This design was run with modified .lib files in place of the original ASAP7 PDK's. Gate delays, capacitances and power were changed (see the excerpt below), so these are not the results of the original ASAP7. The PDK's .lef, .gds and wire RC files are unchanged.

[config.mk]
export PLATFORM = asap7
export DESIGN_NAME = xilinx_reset_sequencer
export DESIGN_NICKNAME = d
export VERILOG_FILES = /design/src/rtl/xilinx_reset_sequencer.sv
export SDC_FILE = /design/constraint.sdc
export NUM_CORES = 1
export LEC_CHECK = 0
export BUFFER_PORTS_ARGS = -buffer_cell BUFx2_ASAP7_75t_R
export CAP_MARGIN = 20
export CORE_ASPECT_RATIO = 1.5
export CORE_UTILIZATION = 54
export CORNER = TC
export DETAILED_ROUTE_END_ITERATION = 10
export GPL_ROUTABILITY_DRIVEN = 0
export PLACE_DENSITY_LB_ADDON = 0.12
export SLEW_MARGIN = 20
export SYNTH_ARGS = -nofsm -noshare
export SYNTH_HDL_FRONTEND = slang
export SYNTH_SLANG_ARGS = --single-unit
export TC_NLDM_LIB_FILES = /design/modified/asap7sc7p5t_AO_RVT_TT_nldm_211120.lib /design/modified/asap7sc7p5t_INVBUF_RVT_TT_nldm_220122.lib /design/modified/asap7sc7p5t_OA_RVT_TT_nldm_211120.lib /design/modified/asap7sc7p5t_SIMPLE_RVT_TT_nldm_211120.lib /design/modified/asap7sc7p5t_SEQ_RVT_TT_nldm_220123.lib
[constraint.sdc]
# times in ps, capacitances in fF
create_clock -name clk -period 570 [get_ports clk]
set_clock_uncertainty 5 [all_clocks]
set_input_delay 28.5 -clock clk [delete_from_list [all_inputs] [get_ports clk]]
set_output_delay 28.5 -clock clk [all_outputs]
set_load 10 [all_outputs]
[src/rtl/xilinx_reset_sequencer.sv]
// Orders the release of NUM_DOMAINS resets once PLL/MMCM lock is stable.
// Each domain is released only after the previous one acknowledges ready and
// a stagger gap elapses. Lock loss, soft_reset or a ready timeout re-asserts all.
// Ports:
//   clk, rst_n      sequencer clock, async active-low reset
//   pll_locked      lock status (synchronised to clk)
//   soft_reset      synchronous restart request
//   domain_ready    per-domain out-of-reset acknowledge
//   domain_reset    per-domain active-high reset
//   busy            1 while not in ST_RUN
//   all_released    1 only in ST_RUN
//   cur_domain      domain currently being released or awaited
//   timeout_err     1-cycle pulse on ready timeout
//   state_o         FSM state encoding
module xilinx_reset_sequencer #(
  parameter int unsigned NUM_DOMAINS    = 4,
  parameter int unsigned HOLD_CYCLES    = 16,
  parameter int unsigned LOCK_FILTER    = 4,
  parameter int unsigned STAGGER_CYCLES = 8,
  parameter int unsigned READY_TIMEOUT  = 1024,
  parameter int unsigned CNT_W          = 16
) (
  input  logic                   clk,
  input  logic                   rst_n,
  input  logic                   pll_locked,
  input  logic                   soft_reset,
  input  logic [NUM_DOMAINS-1:0] domain_ready,
  output logic [NUM_DOMAINS-1:0] domain_reset,
  output logic                   busy,
  output logic                   all_released,
  output logic [3:0]             cur_domain,
  output logic                   timeout_err,
  output logic [2:0]             state_o
);

  localparam int unsigned LOCK_W = $clog2(LOCK_FILTER + 1);
  localparam int unsigned IDX_W  = 4;

  typedef enum logic [2:0] {
    ST_ASSERT    = 3'd0,
    ST_WAIT_LOCK = 3'd1,
    ST_RELEASE   = 3'd2,
    ST_WAIT_RDY  = 3'd3,
    ST_STAGGER   = 3'd4,
    ST_RUN       = 3'd5
  } state_t;

  state_t                 state, state_nxt;
  logic [CNT_W-1:0]       cnt, cnt_nxt;
  logic [LOCK_W-1:0]      lock_cnt, lock_cnt_nxt;
  logic [IDX_W-1:0]       cur_nxt;
  logic [NUM_DOMAINS-1:0] domain_reset_nxt;
  logic                   busy_nxt;
  logic                   all_released_nxt;
  logic                   timeout_nxt;
  logic                   lock_ok;
  logic                   ready_sel;
  logic                   abort;

  assign state_o = state;
  assign lock_ok = (lock_cnt == LOCK_W'(LOCK_FILTER));
  // Lock loss is ignored in ST_ASSERT, where everything is already held.
  assign abort   = (!pll_locked && (state != ST_ASSERT)) || soft_reset;

  // State and output registers
  always_ff @(posedge clk or negedge rst_n) begin
    if (!rst_n) begin
      state        <= ST_ASSERT;
      cnt          <= CNT_W'(HOLD_CYCLES - 1);
      lock_cnt     <= '0;
      cur_domain   <= '0;
      domain_reset <= '1;
      busy         <= 1'b1;
      all_released <= 1'b0;
      timeout_err  <= 1'b0;
    end else begin
      state        <= state_nxt;
      cnt          <= cnt_nxt;
      lock_cnt     <= lock_cnt_nxt;
      cur_domain   <= cur_nxt;
      domain_reset <= domain_reset_nxt;
      busy         <= busy_nxt;
      all_released <= all_released_nxt;
      timeout_err  <= timeout_nxt;
    end
  end

  // Ready bit of the domain being awaited
  always_comb begin
    ready_sel = 1'b0;
    for (int i = 0; i < int'(NUM_DOMAINS); i++) begin
      if (cur_domain == IDX_W'(i)) ready_sel = domain_ready[i];
    end
  end

  // Next-state and next-output logic
  always_comb begin
    state_nxt        = state;
    cnt_nxt          = cnt;
    cur_nxt          = cur_domain;
    domain_reset_nxt = domain_reset;
    timeout_nxt      = 1'b0;
    lock_cnt_nxt     = lock_cnt;

    // Saturating lock filter
    if (!pll_locked)   lock_cnt_nxt = '0;
    else if (!lock_ok) lock_cnt_nxt = lock_cnt + LOCK_W'(1);

    case (state)
      ST_ASSERT: begin
        domain_reset_nxt = '1;
        if (cnt == '0) state_nxt = ST_WAIT_LOCK;
        else           cnt_nxt   = cnt - CNT_W'(1);
      end
      ST_WAIT_LOCK: begin
        if (lock_ok) begin
          state_nxt = ST_RELEASE;
          cur_nxt   = '0;
        end
      end
      ST_RELEASE: begin
        for (int i = 0; i < int'(NUM_DOMAINS); i++) begin
          if (cur_domain == IDX_W'(i)) domain_reset_nxt[i] = 1'b0;
        end
        state_nxt = ST_WAIT_RDY;
        cnt_nxt   = CNT_W'(READY_TIMEOUT - 1);
      end
      ST_WAIT_RDY: begin
        if (ready_sel) begin
          if (cur_domain == IDX_W'(NUM_DOMAINS - 1)) begin
            state_nxt = ST_RUN;
          end else begin
            state_nxt = ST_STAGGER;
            cnt_nxt   = CNT_W'(STAGGER_CYCLES - 1);
          end
        end else if (cnt == '0) begin
          timeout_nxt      = 1'b1;
          state_nxt        = ST_ASSERT;
          domain_reset_nxt = '1;
          cur_nxt          = '0;
          cnt_nxt          = CNT_W'(HOLD_CYCLES - 1);
        end else begin
          cnt_nxt = cnt - CNT_W'(1);
        end
      end
      ST_STAGGER: begin
        if (cnt == '0) begin
          state_nxt = ST_RELEASE;
          cur_nxt   = cur_domain + IDX_W'(1);
        end else begin
          cnt_nxt = cnt - CNT_W'(1);
        end
      end
      ST_RUN: begin
        domain_reset_nxt = '0;
      end
      default: begin
        state_nxt        = ST_ASSERT;
        domain_reset_nxt = '1;
        cur_nxt          = '0;
        cnt_nxt          = CNT_W'(HOLD_CYCLES - 1);
      end
    endcase

    // Abort wins over any same-cycle ready or timeout
    if (abort) begin
      state_nxt        = ST_ASSERT;
      domain_reset_nxt = '1;
      cur_nxt          = '0;
      cnt_nxt          = CNT_W'(HOLD_CYCLES - 1);
      timeout_nxt      = 1'b0;
    end

    busy_nxt         = (state_nxt != ST_RUN);
    all_released_nxt = (state_nxt == ST_RUN);
  end

endmodule

[asap7_excerpts/config.mk]
# From asap7/config.mk (excerpt)
# A value set with ?= is a default, which the design's own settings replace.
export DONT_USE_CELLS          = *x1p*_ASAP7* *xp*_ASAP7*
export DONT_USE_CELLS          += SDF* ICG*
export MIN_ROUTING_LAYER       ?= M2
export MIN_CLK_ROUTING_LAYER   ?= M4
export MAX_ROUTING_LAYER       ?= M7
[asap7_excerpts/tech.lef]
# From asap7/lef/asap7_tech_1x_201209.lef (excerpt)
LAYER M1
  TYPE ROUTING ;
  DIRECTION VERTICAL ;
  PITCH 0.036 ;
  WIDTH 0.018 ;
END M1
LAYER M2
  TYPE ROUTING ;
  DIRECTION HORIZONTAL ;
  WIDTH 0.018 ;
  PITCH 0.045 0.036 ;
END M2
LAYER M3
  TYPE ROUTING ;
  DIRECTION VERTICAL ;
  PITCH 0.036 ;
  WIDTH 0.018 ;
END M3
LAYER M4
  TYPE ROUTING ;
  DIRECTION HORIZONTAL ;
  PITCH 0.048 ;
  WIDTH 0.024 ;
END M4
LAYER M5
  TYPE ROUTING ;
  DIRECTION VERTICAL ;
  PITCH 0.048 ;
  WIDTH 0.024 ;
END M5
LAYER M6
  TYPE ROUTING ;
  DIRECTION HORIZONTAL ;
  PITCH 0.064 ;
  WIDTH 0.032 ;
END M6
LAYER M7
  TYPE ROUTING ;
  DIRECTION VERTICAL ;
  PITCH 0.064 ;
  WIDTH 0.032 ;
  TYPE ROUTING ;
  DIRECTION VERTICAL ;
END M7
# From asap7/lef/asap7sc7p5t_28_R_1x_220121a.lef (excerpt)
SITE asap7sc7p5t
  CLASS CORE ;
  SIZE 0.054 BY 0.270 ;
END asap7sc7p5t
[asap7_excerpts/setRC.tcl]
# From asap7/setRC.tcl (excerpt)
# Resistance in kohm and capacitance in fF, per um of wire. Final timing uses extracted values instead.
set_layer_rc -layer M2 -resistance 4.62311E-02 -capacitance 1.84542E-01
set_layer_rc -layer M3 -resistance 3.63251E-02 -capacitance 1.53955E-01
set_layer_rc -layer M4 -resistance 2.03083E-02 -capacitance 1.89434E-01
set_layer_rc -layer M5 -resistance 1.93005E-02 -capacitance 1.71593E-01
set_layer_rc -layer M6 -resistance 1.18619E-02 -capacitance 1.76146E-01
set_layer_rc -layer M7 -resistance 1.25311E-02 -capacitance 1.47030E-01
set_wire_rc -signal -resistance 3.23151E-02 -capacitance 1.73323E-01
set_wire_rc -clock -resistance 5.13971E-02 -capacitance 1.44549E-01
[asap7_excerpts/modified/cells.lib]
/* modified .lib: these are not the original PDK's values */
/* An excerpt, not the whole library; the values are the modified ones that the flow read. Cells:
   for some kinds of gate, the type with the most total area after synthesis of the first run. It
   also covers part of the worst setup path after synthesis of the first run. Some of that path's
   arcs have their delay table, with only the index points near the path's slews and loads. Where
   several tables fit an arc's edges, the slowest sets its delay; tables that set no delay on this
   path are left out. Further tables are examples, with their first few index points only. All files
   have the units and conditions of the first. Other cells, attributes and tables are omitted. */
/* /design/modified/asap7sc7p5t_AO_RVT_TT_nldm_211120.lib (modified) */
library (asap7sc7p5t_AO_RVT_TT_nldm_211120) {
  delay_model : table_lookup;
  capacitive_load_unit (1,ff);
  leakage_power_unit : "1pW";
  time_unit : "1ps";
  voltage_unit : "1V";
  nom_voltage : 0.7;
  lu_table_template (delay_template_7x7_x1) {
    variable_1 : input_net_transition;
    variable_2 : total_output_net_capacitance;
  }
  power_lut_template (power_template_7x7_x1) {
    variable_1 : input_transition_time;
    variable_2 : total_output_net_capacitance;
  }
  cell (AO21x1_ASAP7_75t_R) {
    area : 0.08748;
    leakage_power () {
      value : 228.106;
    }
    pin (Y) {
      direction : output;
      function : "(A1 * A2) + (B)";
      timing () {
        related_pin : "A1";
        timing_sense : positive_unate;
        timing_type : combinational;
        cell_rise (delay_template_7x7_x1) {
          index_1 ("5, 10, 20");
          index_2 ("0.72, 1.44");
          values ( \
            "12.4531, 14.8973", \
            "13.2806, 15.7236", \
            "14.8005, 17.2461" \
          );
        }
      }
      internal_power () {
        related_pin : "B";
        when : "(!A1 * !A2)";
        rise_power (power_template_7x7_x1) {
          index_1 ("5, 10");
          index_2 ("0.72, 1.44, 2.88");
          values ( \
            "0.082879, 0.0862033, 0.0889249", \
            "0.0794678, 0.0826043, 0.085426" \
          );
        }
      }
    }
    pin (A1) {
      direction : input;
      capacitance : 0.478181;
    }
    pin (A2) {
      direction : input;
      capacitance : 0.490217;
    }
    pin (B) {
      direction : input;
      capacitance : 0.490834;
    }
  }
}
/* /design/modified/asap7sc7p5t_INVBUF_RVT_TT_nldm_220122.lib (modified) */
library (asap7sc7p5t_INVBUF_RVT_TT_nldm_211120) {
  lu_table_template (delay_template_7x7_x1) {
    variable_1 : input_net_transition;
    variable_2 : total_output_net_capacitance;
  }
  cell (BUFx6f_ASAP7_75t_R) {
    area : 0.1458;
    leakage_power () {
      value : 466.57;
    }
    pin (Y) {
      direction : output;
      function : "A";
      timing () {
        related_pin : "A";
        timing_sense : positive_unate;
        timing_type : combinational;
        cell_rise (delay_template_7x7_x1) {
          index_1 ("10, 20");
          index_2 ("2.88, 5.76, 11.52");
          values ( \
            "13.3001, 15.2575, 18.7069", \
            "15.9777, 17.9271, 21.3622" \
          );
        }
      }
    }
    pin (A) {
      direction : input;
      capacitance : 1.23896;
    }
  }
  cell (INVx1_ASAP7_75t_R) {
    area : 0.04374;
    leakage_power () {
      value : 73.1571;
    }
    pin (Y) {
      direction : output;
      function : "!A";
      timing () {
        related_pin : "A";
        timing_sense : negative_unate;
        timing_type : combinational;
        cell_rise (delay_template_7x7_x1) {
          index_1 ("5, 10");
          index_2 ("5.76, 11.52, 23.04");
          values ( \
            "22.9293, 42.2374, 80.8224", \
            "24.4273, 43.7253, 82.2579" \
          );
        }
      }
    }
    pin (A) {
      direction : input;
      capacitance : 0.619928;
    }
  }
}
/* /design/modified/asap7sc7p5t_OA_RVT_TT_nldm_211120.lib (modified) */
library (asap7sc7p5t_OA_RVT_TT_nldm_211120) {
  lu_table_template (delay_template_7x7_x1) {
    variable_1 : input_net_transition;
    variable_2 : total_output_net_capacitance;
  }
  cell (OAI21x1_ASAP7_75t_R) {
    area : 0.11664;
    leakage_power () {
      value : 278.769;
    }
    pin (Y) {
      direction : output;
      function : "(!A1 * !A2) + (!B)";
      timing () {
        related_pin : "B";
        timing_sense : negative_unate;
        timing_type : combinational;
        when : "(!A1 * A2)";
        cell_fall (delay_template_7x7_x1) {
          index_1 ("20, 40");
          index_2 ("0.72, 1.44, 2.88, 5.76");
          values ( \
            "13.9082, 16.8071, 21.6978, 30.8735", \
            "17.8959, 21.7767, 28.07, 38.5106" \
          );
        }
      }
    }
    pin (A1) {
      direction : input;
      capacitance : 0.77868;
    }
    pin (A2) {
      direction : input;
      capacitance : 0.666748;
    }
    pin (B) {
      direction : input;
      capacitance : 0.875483;
    }
  }
}
/* /design/modified/asap7sc7p5t_SIMPLE_RVT_TT_nldm_211120.lib (modified) */
library (asap7sc7p5t_SIMPLE_RVT_TT_nldm_211120) {
  lu_table_template (delay_template_7x7_x1) {
    variable_1 : input_net_transition;
    variable_2 : total_output_net_capacitance;
  }
  power_lut_template (power_template_7x7_x1) {
    variable_1 : input_transition_time;
    variable_2 : total_output_net_capacitance;
  }
  cell (AND3x1_ASAP7_75t_R) {
    area : 0.08748;
    leakage_power () {
      value : 171.292;
    }
    pin (Y) {
      direction : output;
      function : "(A * B * C)";
    }
    pin (A) {
      direction : input;
      capacitance : 0.454111;
    }
    pin (B) {
      direction : input;
      capacitance : 0.425822;
    }
    pin (C) {
      direction : input;
      capacitance : 0.425263;
    }
  }
  cell (AND3x2_ASAP7_75t_R) {
    area : 0.10206;
    pin (Y) {
      direction : output;
      function : "(A * B * C)";
      timing () {
        related_pin : "C";
        timing_sense : positive_unate;
        timing_type : combinational;
        cell_rise (delay_template_7x7_x1) {
          index_1 ("40, 80, 160, 320");
          index_2 ("1.44, 2.88");
          values ( \
            "37.8489, 42.5461", \
            "43.3754, 48.1847", \
            "51.5478, 56.5566", \
            "63.0479, 68.5064" \
          );
        }
      }
    }
    pin (A) {
      direction : input;
      capacitance : 0.454653;
    }
    pin (B) {
      direction : input;
      capacitance : 0.42412;
    }
    pin (C) {
      direction : input;
      capacitance : 0.449768;
    }
  }
  cell (NAND2x1_ASAP7_75t_R) {
    area : 0.08748;
    leakage_power () {
      value : 175.172;
    }
    pin (Y) {
      direction : output;
      function : "(!A) + (!B)";
      internal_power () {
        related_pin : "B";
        rise_power (power_template_7x7_x1) {
          index_1 ("5, 10");
          index_2 ("0.72, 1.44, 2.88");
          values ( \
            "0.232674, 0.24193, 0.249426", \
            "0.22352, 0.230772, 0.23916" \
          );
        }
      }
    }
    pin (A) {
      direction : input;
      capacitance : 1.00008;
    }
    pin (B) {
      direction : input;
      capacitance : 1.00023;
    }
  }
  cell (NAND3x1_ASAP7_75t_R) {
    area : 0.16038;
    pin (Y) {
      direction : output;
      function : "(!A) + (!B) + (!C)";
      timing () {
        related_pin : "C";
        timing_sense : negative_unate;
        timing_type : combinational;
        cell_rise (delay_template_7x7_x1) {
          index_1 ("20, 40");
          index_2 ("0.72, 1.44");
          values ( \
            "17.9098, 20.6017", \
            "24.2274, 27.3985" \
          );
        }
      }
    }
    pin (A) {
      direction : input;
      capacitance : 1.30652;
    }
    pin (B) {
      direction : input;
      capacitance : 1.27293;
    }
    pin (C) {
      direction : input;
      capacitance : 1.22008;
    }
  }
  cell (NOR2x1_ASAP7_75t_R) {
    area : 0.08748;
    leakage_power () {
      value : 139.507;
    }
    pin (Y) {
      direction : output;
      function : "(!A * !B)";
      timing () {
        related_pin : "A";
        timing_sense : negative_unate;
        timing_type : combinational;
        cell_rise (delay_template_7x7_x1) {
          index_1 ("5, 10");
          index_2 ("0.72, 1.44, 2.88");
          values ( \
            "9.59102, 12.4904, 18.2021", \
            "11.1448, 14.0671, 19.8085" \
          );
        }
      }
    }
    pin (A) {
      direction : input;
      capacitance : 0.801088;
    }
    pin (B) {
      direction : input;
      capacitance : 0.813744;
    }
  }
  cell (OR3x1_ASAP7_75t_R) {
    area : 0.08748;
    leakage_power () {
      value : 231.16;
    }
    pin (Y) {
      direction : output;
      function : "(A) + (B) + (C)";
      timing () {
        related_pin : "A";
        timing_sense : positive_unate;
        timing_type : combinational;
        cell_rise (delay_template_7x7_x1) {
          index_1 ("5, 10");
          index_2 ("0.72, 1.44");
          values ( \
            "15.4335, 18.9834", \
            "17.3773, 20.9205" \
          );
        }
      }
    }
    pin (A) {
      direction : input;
      capacitance : 0.585594;
    }
    pin (B) {
      direction : input;
      capacitance : 0.547531;
    }
    pin (C) {
      direction : input;
      capacitance : 0.547815;
    }
  }
  cell (TIEHIx1_ASAP7_75t_R) {
    area : 0.04374;
    leakage_power () {
      value : 1.02589;
    }
    pin (H) {
      direction : output;
      function : "1";
    }
  }
  cell (XNOR2x2_ASAP7_75t_R) {
    area : 0.16038;
    leakage_power () {
      value : 525.112;
    }
    pin (Y) {
      direction : output;
      function : "(A * B) + (!A * !B)";
      timing () {
        related_pin : "A";
        timing_sense : positive_unate;
        timing_type : combinational;
        when : "B";
        cell_rise (delay_template_7x7_x1) {
          index_1 ("5, 10");
          index_2 ("1.44, 2.88, 5.76");
          values ( \
            "15.4174, 18.0193, 22.4877", \
            "16.2303, 18.8319, 23.3011" \
          );
        }
      }
    }
    pin (A) {
      direction : input;
      capacitance : 0.778124;
    }
    pin (B) {
      direction : input;
      capacitance : 0.752278;
    }
  }
}
/* /design/modified/asap7sc7p5t_SEQ_RVT_TT_nldm_220123.lib (modified) */
library (asap7sc7p5t_SEQ_RVT_TT_nldm_220123) {
  lu_table_template (delay_template_7x7) {
    variable_1 : input_net_transition;
    variable_2 : total_output_net_capacitance;
  }
  power_lut_template (passive_power_template_7x1) {
    variable_1 : input_transition_time;
  }
  cell (DFFASRHQNx1_ASAP7_75t_R) {
    area : 0.37908;
    leakage_power () {
      value : 706.96;
    }
    pin (QN) {
      direction : output;
      function : "IQN";
      timing () {
        related_pin : "CLK";
        timing_sense : non_unate;
        timing_type : rising_edge;
        cell_fall (delay_template_7x7) {
          index_1 ("5, 10");
          index_2 ("0.72, 1.44");
          values ( \
            "40.2836, 44.7624", \
            "41.6014, 46.0906" \
          );
        }
      }
    }
    pin (CLK) {
      direction : input;
      capacitance : 0.398093;
      internal_power () {
        when : "(!D * !RESETN * !SETN * !QN)";
        rise_power (passive_power_template_7x1) {
          index_1 ("5, 10");
          values ( \
            "0.304396, 0.301083" \
          );
        }
      }
    }
    pin (D) {
      direction : input;
      capacitance : 0.483044;
    }
    pin (RESETN) {
      direction : input;
      capacitance : 0.636219;
    }
    pin (SETN) {
      direction : input;
      capacitance : 0.928327;
    }
    ff (IQN,IQNN) {
      clear : "!SETN";
      clocked_on : "CLK";
      next_state : "!D";
      preset : "!RESETN";
    }
  }
}
The following results are with the modified .lib, not the original.
The excerpt's cells in the synthesized netlist of the first run
- instances and area (cell ; number ; total area (um^2)):
    DFFASRHQNx1 ; 33 ; 12.510
    AO21x1 ; 20 ; 1.750
    NAND2x1 ; 19 ; 1.662
    OAI21x1 ; 14 ; 1.633
    AND3x1 ; 13 ; 1.137
    INVx1 ; 25 ; 1.094
    OR3x1 ; 11 ; 0.962
    BUFx6f ; 6 ; 0.875
    NAND3x1 ; 4 ; 0.642
    NOR2x1 ; 6 ; 0.525
    XNOR2x2 ; 2 ; 0.321
    AND3x2 ; 3 ; 0.306
    TIEHIx1 ; 1 ; 0.044
    other types (29) ; 91 ; 11.125
    total ; 248 ; 34.584

Slew, load and delay along the worst setup path after synthesis of the first run
No wires, ideal clock.
- path kind: reg-to-reg
- clock arrival at the launching flip-flop: 0.0 ps
- arcs (cell ; timing arc ; transitions ; slew at the input (ps) ; fanout ; load (fF) ; cell delay (ps)):
    DFFASRHQNx1 ; CLK->QN ; rise->fall ; 0.0 ; 1 ; 1.24 ; 42.2
    BUFx6f ; A->Y ; fall->fall ; 20.0 ; 10 ; 5.47 ; 18.8
    INVx1 ; A->Y ; fall->rise ; 9.0 ; 5 ; 11.98 ; 45.0
    AND3x2 ; C->Y ; rise->rise ; 90.5 ; 4 ; 2.72 ; 48.7
    AND2x2 ; B->Y ; rise->rise ; 23.7 ; 7 ; 5.33 ; 37.4
    OAI21x1 ; B->Y ; rise->fall ; 31.2 ; 2 ; 2.04 ; 22.0
    NAND3x1 ; C->Y ; fall->rise ; 25.5 ; 1 ; 0.41 ; 18.4
    OA21x2 ; A2->Y ; rise->rise ; 17.8 ; 1 ; 1.24 ; 26.7
    BUFx6f ; A->Y ; rise->rise ; 13.0 ; 1 ; 0.48 ; 12.5
- arrival time: 271.7 ps
- data required time: 551.1 ps
- path slack: 279.4 ps

The following results are with the modified .lib, not the original.
==> results.toml, run 1 <==
[outcome]
outcome = "finished clean"

[final_layout]
synthToLayoutAreaGrowth_pct = 11.00
fillers = 375
regArea_um2 = 12.51
antenna_cells = 0
post-route-util_pct = 60.95
multiInputGateArea_um2 = 18.82
nNetsFinal = 298
layout-drive-gt1-share_pct = 28.18

[timing]
finalSetupTns_ps = 0
setup_ws_ps = 265.2
relSlewSlack_pct = 62.82
period_minus_slack_ps = 304.8
setup_violations = 0
rsz0062_at_grt = "no"
finalMaxSlewViolations = 0
period_share_pct = 53.48
hold_viol = 0
fmax_mhz = 3281
tightest_slew_ps = 119.0

[place]
place_ws_ps = 266.1
hpwlAfterDp_um = 481.7
io_buffers = 21

[critical_path]
slowest_stage = "OA211x2"
startpoint_type = "register"
crit_chain = "AND4x1 > AND5x2 > AO21x1 > AOI22x1 > OA211x2 > AOI21x1"
worstSetupPathType = "reg2reg"
worstSetupEndpointType = "register"
slowest_delay_ps = 63
critPathRequiredTime_ps = 590
crit_fanout = 18
crit_arrival_ps = 325

[clock_tree]
cts_setup_buffers = 0
tritoncts = "built"
clk_pin_slew_ps = 23
cts_root_buf = "BUFx2"
cts.htree.levels = 2
numClockSinks = 33
clk_path_buf_depth = 2
numCtsBuffers = 5
post_cts_resized = 0
worst_skew_pair.late_latency_ps = 40
ctsHoldBuffers = 0

[yosys]
netlist_area_um2 = 34.58
yosysSeqAreaShare_pct = 36.17
synth_common_cells = "DFFASRHQNx1, INVx1, AO21x1, NAND2x1, OA21x2"
synth_most_common_cell = "DFFASRHQNx1"
ys_ff_latch = 33
synth_xor_area_share_pct = 1.391
synth_top_area_share_pct = 36.17
synth_cells = 248
synthAdderAreaFrac_pct = 0
synth_comb_area_leader = "compound AO/OA/AOI/OAI gates"
yosys.area_share.simple_pct = 25.30
synth.area.top_cells = "DFFASRHQNx1, AO21x1, NAND2x1, OAI21x1, OA21x2"
yosys_warnings = 1
avgSynthCellArea_um2 = 0.1395
ys.flop_type = "DFFASRHQNx1"
ys_types = 42
synth_top_area_cell = "DFFASRHQNx1"
async_reset_ff_share_pct = 100.0
synth-compound-area-share_pct = 27.74

[routing]
drt-wirelength-per-cell_um = 1.744
dr.pass1.iters = 2
vias = 2356
dr.first_iter.drc_count = 32
via_per_inst = 6.490
ant_nets = 0
drcViolationCount = 0
wl_um = 633

[grt]
gr-total-overflow = 0
grtUsageTotal_pct = 8.153
grt_pass1_wl_um = 1023
grt_max_degree = 34
grt_pass1_vias = 2213

[pwr]
p_leak_nw = 57.61
power.density_nw_per_um2 = 2973
vdd_drop_max_uv = 877.5

[die]
core_region_area_um2 = 62.99
die_y_um = 11.80
ios = 22
initial_core_util_pct = 54.91
dieWidth_um = 8.534
rows = 36
die_area_um2 = 100.7

[run]
drv_cap = 0

[min_path]
hold_path_class = "in2async"
==> power by group <==
| group | switching [W] | internal, W | total, W |
|---|---|---|---|
| registers | 0.00000219 | 0.0000518 | 0.0000540 |
| logic | 0.00000817 | 0.00000583 | 0.0000140 |
| clock network | 0.0000209 | 0.0000251 | 0.0000461 |
| total | 0.0000313 | 0.0000827 | 0.000114 |
==> layout make-up <==
| type | instances | share of cell area (%) |
|---|---|---|
| multi-input cells | 169 | 49.03 |
| flip-flops and latches | 33 | 32.59 |
| well taps | 72 | 5.469 |
| repair buffers | 21 | 3.988 |
| tie cells | 33 | 3.760 |
| inverters | 27 | 3.152 |
| clock buffers | 7 | 1.861 |
| clock inverters | 1 | 0.1519 |
==> critical path: cells and delay by family (launching register included) <==
| kind | cells | cell delay (ps) |
|---|---|---|
| AOI/OAI and AO/OA | 4 | 123 |
| DFF | 1 | 59 |
| and+or+nand+nor | 2 | 102 |
==> final timing paths <==
kind                            slack (ps)                         to  cells after the start                 from
worst min register to register          39        cnt[15]$_DFFE_PN0P_                      1  cnt[15]$_DFFE_PN0P_
min in group clk                         5    lock_cnt[2]$_DFFE_PN0P_                      2           pll_locked
worst min-delay path                     4  cur_domain[0]$_DFFE_PN0P_                      1                rst_n
worst max register to register         265         cnt[3]$_DFFE_PN1P_                      6  cnt[11]$_DFFE_PN0P_
max in group asynchronous              504         cnt[2]$_DFFE_PN1P_                      1                rst_n
worst max-delay path                   265         cnt[3]$_DFFE_PN1P_                      6  cnt[11]$_DFFE_PN0P_
==> cells by family (layout without fill, tap and decap cells) <==
logic type	after synthesis	after routing
buffers and inverters	45	56
DFF	33	33
and+or+nand+nor	85	85
AOI/OAI and AO/OA	81	81
xor gates and xnor gates	3	3
other	1	33
==> state kept, by name, summed over array words and instances, names as in the netlist <==
register	flops
lock_cnt	3
timeout_err	1
cur_domain	4
domain_reset	4
busy	1
cnt	16
all_released	1
state_o	3
==> metrics by stage <==
step	cell area [um^2]	power, W	std cells	hold slack, ps
final	38.39	0.0001141	363	4.143
after global routing	38.39	0.0001179	363	3.092
after CTS	38.39	0.0001152	363	3.699
after detailed placement	37.62	0.00006954	355	39.65
after global placement	37.62	0.00006953	355	39.01
after floorplan	35.98	0.00006690	280	2.966
==> layout by cell type, fill, tap and decap left out, types with 5 or more instances in the layout <==
master	netlist	final
DFFASRHQNx1	33	33
TIEHIx1	1	33
BUFx2	7	26
INVx1	25	25
AO21x1	20	20
NAND2x1	19	19
OA21x2	15	15
OAI21x1	14	14
AND3x1	13	13
OR3x1	11	11
AND2x2	8	8
NOR2x1	6	6
AND4x1	5	5
AOI21x1	5	5
AO22x1	5	5
==> per-layer routing <==
layer	up-vias	routed length, um	track usage [%]
M7	-	0	0
M6	0	0	0
M5	0	19	2.552
M4	17	44	1.799
M3	93	365	19.30
M2	1318	204	15.51
M1	928	-	-
No activity file was read; power rests on OpenSTA's default activity.
==> run 2: changes to the inputs <==
- clock period: 570 -> 280 ps (I/O delays scaled with it)
The following results are with the modified .lib, not the original.
==> run 2 against run 1 <==
  * First-iteration DRC count shrank 22%
  * Hold slack lost 1.8 ps
  * Sequential cell count is the same
  * Final cell count grew 7.4%
  * Combinational power grew 140%
  * Via count grew 6.1%
  * Design area grew 5.7%
  * Clock power grew 65%
  * Critical path depth is the same
  * Sequential power grew 100%
  * Power grew 91%
  * Die area is the same
  * Critical endpoint is now cnt[14]$_DFFE_PN0P_
==> results.toml, run 2 (same netlist as run 1, synthesis figures left out) <==
[routing]
drcViolationCount = 0
via_per_inst = 6.410
ant_nets = 0
wl_um = 651
vias = 2500
drt-wirelength-per-cell_um = 1.669
dr.pass1.iters = 2
dr.first_iter.drc_count = 25

[pwr]
clkPwrFrac_pct = 34.9
finalPower_w = 0.0002184
power.density_nw_per_um2 = 5380
p_leak_nw = 62.91
switching_share_pct = 29.12
p_sw_w = 0.00006358
p_int_w = 0.0001547
p_seq_share_pct = 49.6
power_frac_comb_pct = 15.5
vdd_drop_max_uv = 1286

[timing]
rsz0062_at_grt = "no"
fmax_mhz = 3670
period_share_pct = 97.31
period_minus_slack_ps = 272.5
finalMaxSlewViolations = 0
relSlewSlack_pct = 63.59
hold_viol = 0
tightest_slew_ps = 116.5
setup_violations = 0

[die]
rows = 36
ios = 22
die_area_um2 = 100.7
initial_core_util_pct = 54.91
dieWidth_um = 8.534
die_y_um = 11.80
core_region_area_um2 = 62.99

[place]
dpl_cell_area_um2 = 39.77
hpwlAfterDp_um = 509
io_buffers = 21

[clock_tree]
numClockSinks = 33
numCtsBuffers = 5
cts.htree.levels = 2
worst_skew_pair.late_latency_ps = 40
clk_path_buf_depth = 2
tritoncts = "built"
clk_pin_slew_ps = 23
cts_root_buf = "BUFx2"

[grt]
gr-total-overflow = 0
grtUsageTotal_pct = 8.490
grt_pass1_wl_um = 1060
grt_max_degree = 34
grt_pass1_vias = 2371

[final_layout]
most-common-layout-cells = "DFFASRHQNx1, TIEHIx1, BUFx2, BUFx3, INVx1"
regMostFlops = "cnt"
top_regs = "cnt (16), cur_domain (4), domain_reset (4)"
nNetsFinal = 325
layout-drive-gt1-share_pct = 34.91
final_cell_area_um2 = 40.59
largest_reg_flops = 16
synthToLayoutAreaGrowth_pct = 17.37
antenna_cells = 0

[critical_path]
startpoint_type = "register"
slowest_delay_ps = 50
crit_buf_inv = 0
critPathTopFamily = "simple AND/OR/NAND/NOR gates"
slowest_stage = "DFFASRHQNx1"
crit_arrival_ps = 294
critPathRequiredTime_ps = 302
reg2reg_depth = 6
crit_chain = "AND4x2 > AND3x4 > AND3x4 > AND4x1 > AND4x1 > AO21x2"
crit_cells = 6
worstSetupEndpointType = "register"
crit_fanout = 5
worstSetupPathType = "reg2reg"

[run]
drv_cap = 0

[outcome]
outcome = "finished clean"

[min_path]
hold_path_class = "in2async"
==> run 2: changes by cell type in the layout (fill, tap and decap cells not counted), sizes merged <==
| cell | change |
|---|---|
| INV | -1 |
| BUF | +28 |
==> run 2: timing repair <==
item / in CTS / in global routing
resized for setup: 0 / 0
hold buffers: 2 / 0
hold endpoints to repair: 26 / 0
endpoints found under the setup margin: 0 / 2
setup buffers: 0 / 1
==> run 2: worst paths after layout <==
path,startpoint,endpoint,slack (ps)
min in group clk,pll_locked,lock_cnt[2]$_DFFE_PN0P_,3
min reg2reg,cnt[2]$_DFFE_PN1P_,cnt[2]$_DFFE_PN1P_,40
min,rst_n,cur_domain[1]$_DFFE_PN0P_,2
max in group asynchronous,rst_n,cnt[3]$_DFFE_PN1P_,218
max,cnt[2]$_DFFE_PN1P_,cnt[14]$_DFFE_PN0P_,8
max reg2reg,cnt[2]$_DFFE_PN1P_,cnt[14]$_DFFE_PN0P_,8
==> run 2: power by group through the flow <==
stage	registers (W)	logic (W)	clock network, W
5_1_grt	0.000109	0.0000358	0.0000814
3_5_place_dp	0.000112	0.0000331	0
4_1_cts	0.000108	0.0000337	0.0000782
3_3_place_gp	0.000112	0.0000329	0
2_1_floorplan	0.000112	0.0000250	0
6_report	0.000108	0.0000338	0.0000761
==> run 2: layer usage <==
layer	vias to the layer above	wire [um]	global-route usage (%)
M1	982	-	-
M2	1384	211	16.33
M3	112	376	20.02
M4	22	45	1.842
M5	0	18	2.595
M6	0	0	0
M7	-	0	0
==> run 2: metrics by stage <==
step                      cells  hold WS [ps]  TNS, ps  util [%]  worst slack, ps
after global routing        390         1.924        0     64.44          0.09265
after global placement      379         34.32        0     63.15            10.62
final                       390         2.302        0     64.44            7.523
after CTS                   389         1.530        0     64.31            4.824
after floorplan             280        -11.53  -0.3992         -          -0.3992
after detailed placement    379         34.91        0     63.15            8.865
==> run 2: cell type report <==
class	instances	area, um^2
multi-input cells	169	18.82
repair buffers	48	3.864
well taps	72	2.100
tie cells	33	1.443
inverters	27	1.268
fillers	363	22.39
flip-flops and latches	33	12.51
clock buffers	8	0.5832
==> run 3: changes to the inputs <==
- SETUP_SLACK_MARGIN: default -> 20.0
The following results are with the modified .lib, not the original.
==> run 3 against run 2 <==
  * The run now ends with negative hold slack unresolved
  * Setup slack improved by 12 ps
  * Sequential share of layout area decreased by 1.3 points
  * Fmax increased by 4.7%
  * Sequential cell count unchanged
  * Utilization is 2.9 points higher
  * Largest power group unchanged
  * Clock-buffer cell count is 2 lower
  * Critical endpoint unchanged
==> results.toml, run 3 (same netlist as run 1, synthesis figures left out) <==
[outcome]
outcome = "finished with violations"
violations = "negative hold slack"

[critical_path]
worstSetupPathType = "reg2reg"
reg2reg_to = "cnt[14]$_DFFE_PN0P_"
crit_chain = "AND4x2 > AND3x4 > AND3x4 > AND4x1 > AND4x1 > AO21x2"
critPathTopFamily = "simple AND/OR/NAND/NOR gates"
slowest_delay_ps = 49
crit_cells = 6
worstSetupEndpointType = "register"
endpoint = "cnt[14]$_DFFE_PN0P_"
reg2reg_depth = 6
crit_arrival_ps = 283
worstReg2RegStart = "cnt[1]$_DFFE_PN1P_"
crit_fanout = 5
rrSetupSlack_ps = 20
slowest_stage = "AND4x2"
startpoint_type = "register"
cp-startpoint = "cnt[1]$_DFFE_PN1P_"
critPathRequiredTime_ps = 303
crit_buf_inv = 0

[die]
die_area_um2 = 100.7
rows = 36
initial_core_util_pct = 54.91
die_y_um = 11.80
dieWidth_um = 8.534
core_region_area_um2 = 62.99
ios = 22

[routing]
drcViolationCount = 0
dr.first_iter.drc_count = 31
drt-wirelength-per-cell_um = 1.741
wl_um = 707
via_per_inst = 6.522
dr.pass1.iters = 4
vias = 2648
ant_nets = 0

[pwr]
p_leak_nw = 67.42
vdd_drop_max_uv = 1721
power.density_nw_per_um2 = 5121

[timing]
period_minus_slack_ps = 260.1
finalMaxSlewViolations = 0
tightest_slew_ps = 119.3
setup_ws_ps = 19.85
hold_viol = 2
period_share_pct = 92.91
rsz0062_at_grt = "yes"
relSlewSlack_pct = 62.71
hold_slack_ps = -0.9245
fmax_mhz = 3844
setup_violations = 0

[grt]
grt_pass1_vias = 2451
m2_usage_pct = 17.24
grt_pass1_wl_um = 1131
grtUsageTotal_pct = 8.916
grt_max_degree = 34
gr-total-overflow = 0
top_usage_layer = "M3"
m4_usage_pct = 1.542
m3_usage_pct = 21.02

[final_layout]
antenna_cells = 0
final_cells = 406
layout_commonest_cell = "BUFx3"
most-common-layout-cells = "BUFx3, DFFASRHQNx1, TIEHIx1, BUFx2"
nNetsFinal = 341
post-route-util_pct = 67.31
largest_reg_flops = 16
synthToLayoutAreaGrowth_pct = 22.60
final_cell_area_um2 = 42.40
regMostFlops = "cnt"
layout-drive-gt1-share_pct = 39.52
top_regs = "cnt (16), cur_domain (4), domain_reset (4)"

[place]
place_ws_ps = 9.129
dp_cells = 375
hpwlAfterDp_um = 507.5
dpl_cell_area_um2 = 39.70
io_buffers = 21

[clock_tree]
clk_pin_slew_ps = 24
numClockSinks = 33
worst_skew_pair.late_latency_ps = 41
numCtsBuffers = 5
cts.htree.levels = 2
clk_path_buf_depth = 2
cts_root_buf = "BUFx2"
tritoncts = "built"

[run]
drv_cap = 0

[min_path]
hold_path_class = "in2async"
run 3: cell count changes in the layout (fill, tap and decap cells not counted), sizes merged:
cell	change
AO21	+1
BUF	+12
INV	+2
OA21	+1
run 3: per-stage QoR:
| stage | total power [W] | setup TNS [ps] |
|---|---|---|
| 2_1_floorplan | 0.0001366 | -0.3992 |
| 3_3_place_gp | 0.0001454 | 0 |
| 3_5_place_dp | 0.0001457 | 0 |
| 4_1_cts | 0.0002170 | 0 |
| 5_1_grt | 0.0002231 | 0 |
| 6_report | 0.0002171 | 0 |
run 3: how the worst min path moves through the flow:
stage	start	to	slack, ps	cells after the start
6_report	rst_n	cur_domain[2]$_DFFE_PN0P_	-0.9	2
2_1_floorplan	rst_n	busy$_DFF_PN1_	-12	0
3_5_place_dp	pll_locked	lock_cnt[2]$_DFFE_PN0P_	36	2
3_3_place_gp	rst_n	cur_domain[3]$_DFFE_PN0P_	35	1
4_1_cts	pll_locked	lock_cnt[2]$_DFFE_PN0P_	2	3
5_1_grt	pll_locked	lock_cnt[2]$_DFFE_PN0P_	0.9	3
run 3: area by class of cell:
type                            instances  area (um^2)
Multi-Input combinational cell        171        19.33
Tap cell                               72        2.100
Clock buffer                            6       0.4374
Timing Repair Buffer                   62        5.147
Tie cell                               33        1.443
Fill cell                             386        20.59
Clock inverter                          2       0.1166
Sequential cell                        33        12.51
Inverter                               27        1.312
run 3: repair_timing:
action,4_1_cts,5_1_grt
setup endpoints to repair,18,16
pin swaps,3,13
gates cloned,2,0
setup buffers,5,14
resized for setup,2,1
hold buffers,2,0
hold endpoints to repair,26,0
run 3: metal layers:
layer	wire [um]	vias up	share of wire (%)
M4	52	27	7.4
M7	0	-	0
M6	0	0	0
M5	26	0	3.7
M3	414	137	59
M1	-	1018	-
M2	213	1466	30
run 3: worst register-to-register path, stage by stage (launching register included):
cell         delay, ps
DFFASRHQNx1         48
AND4x2              49
AND3x4              36
AND3x4              29
AND4x1              35
AND4x1              34
AO21x2              13
run 3: power breakdown:
group / internal (W) / switching [W]
clock network: 0.0000277 / 0.0000443
registers: 0.000105 / 0.00000305
logic: 0.0000167 / 0.0000201
total: 0.000150 / 0.0000674
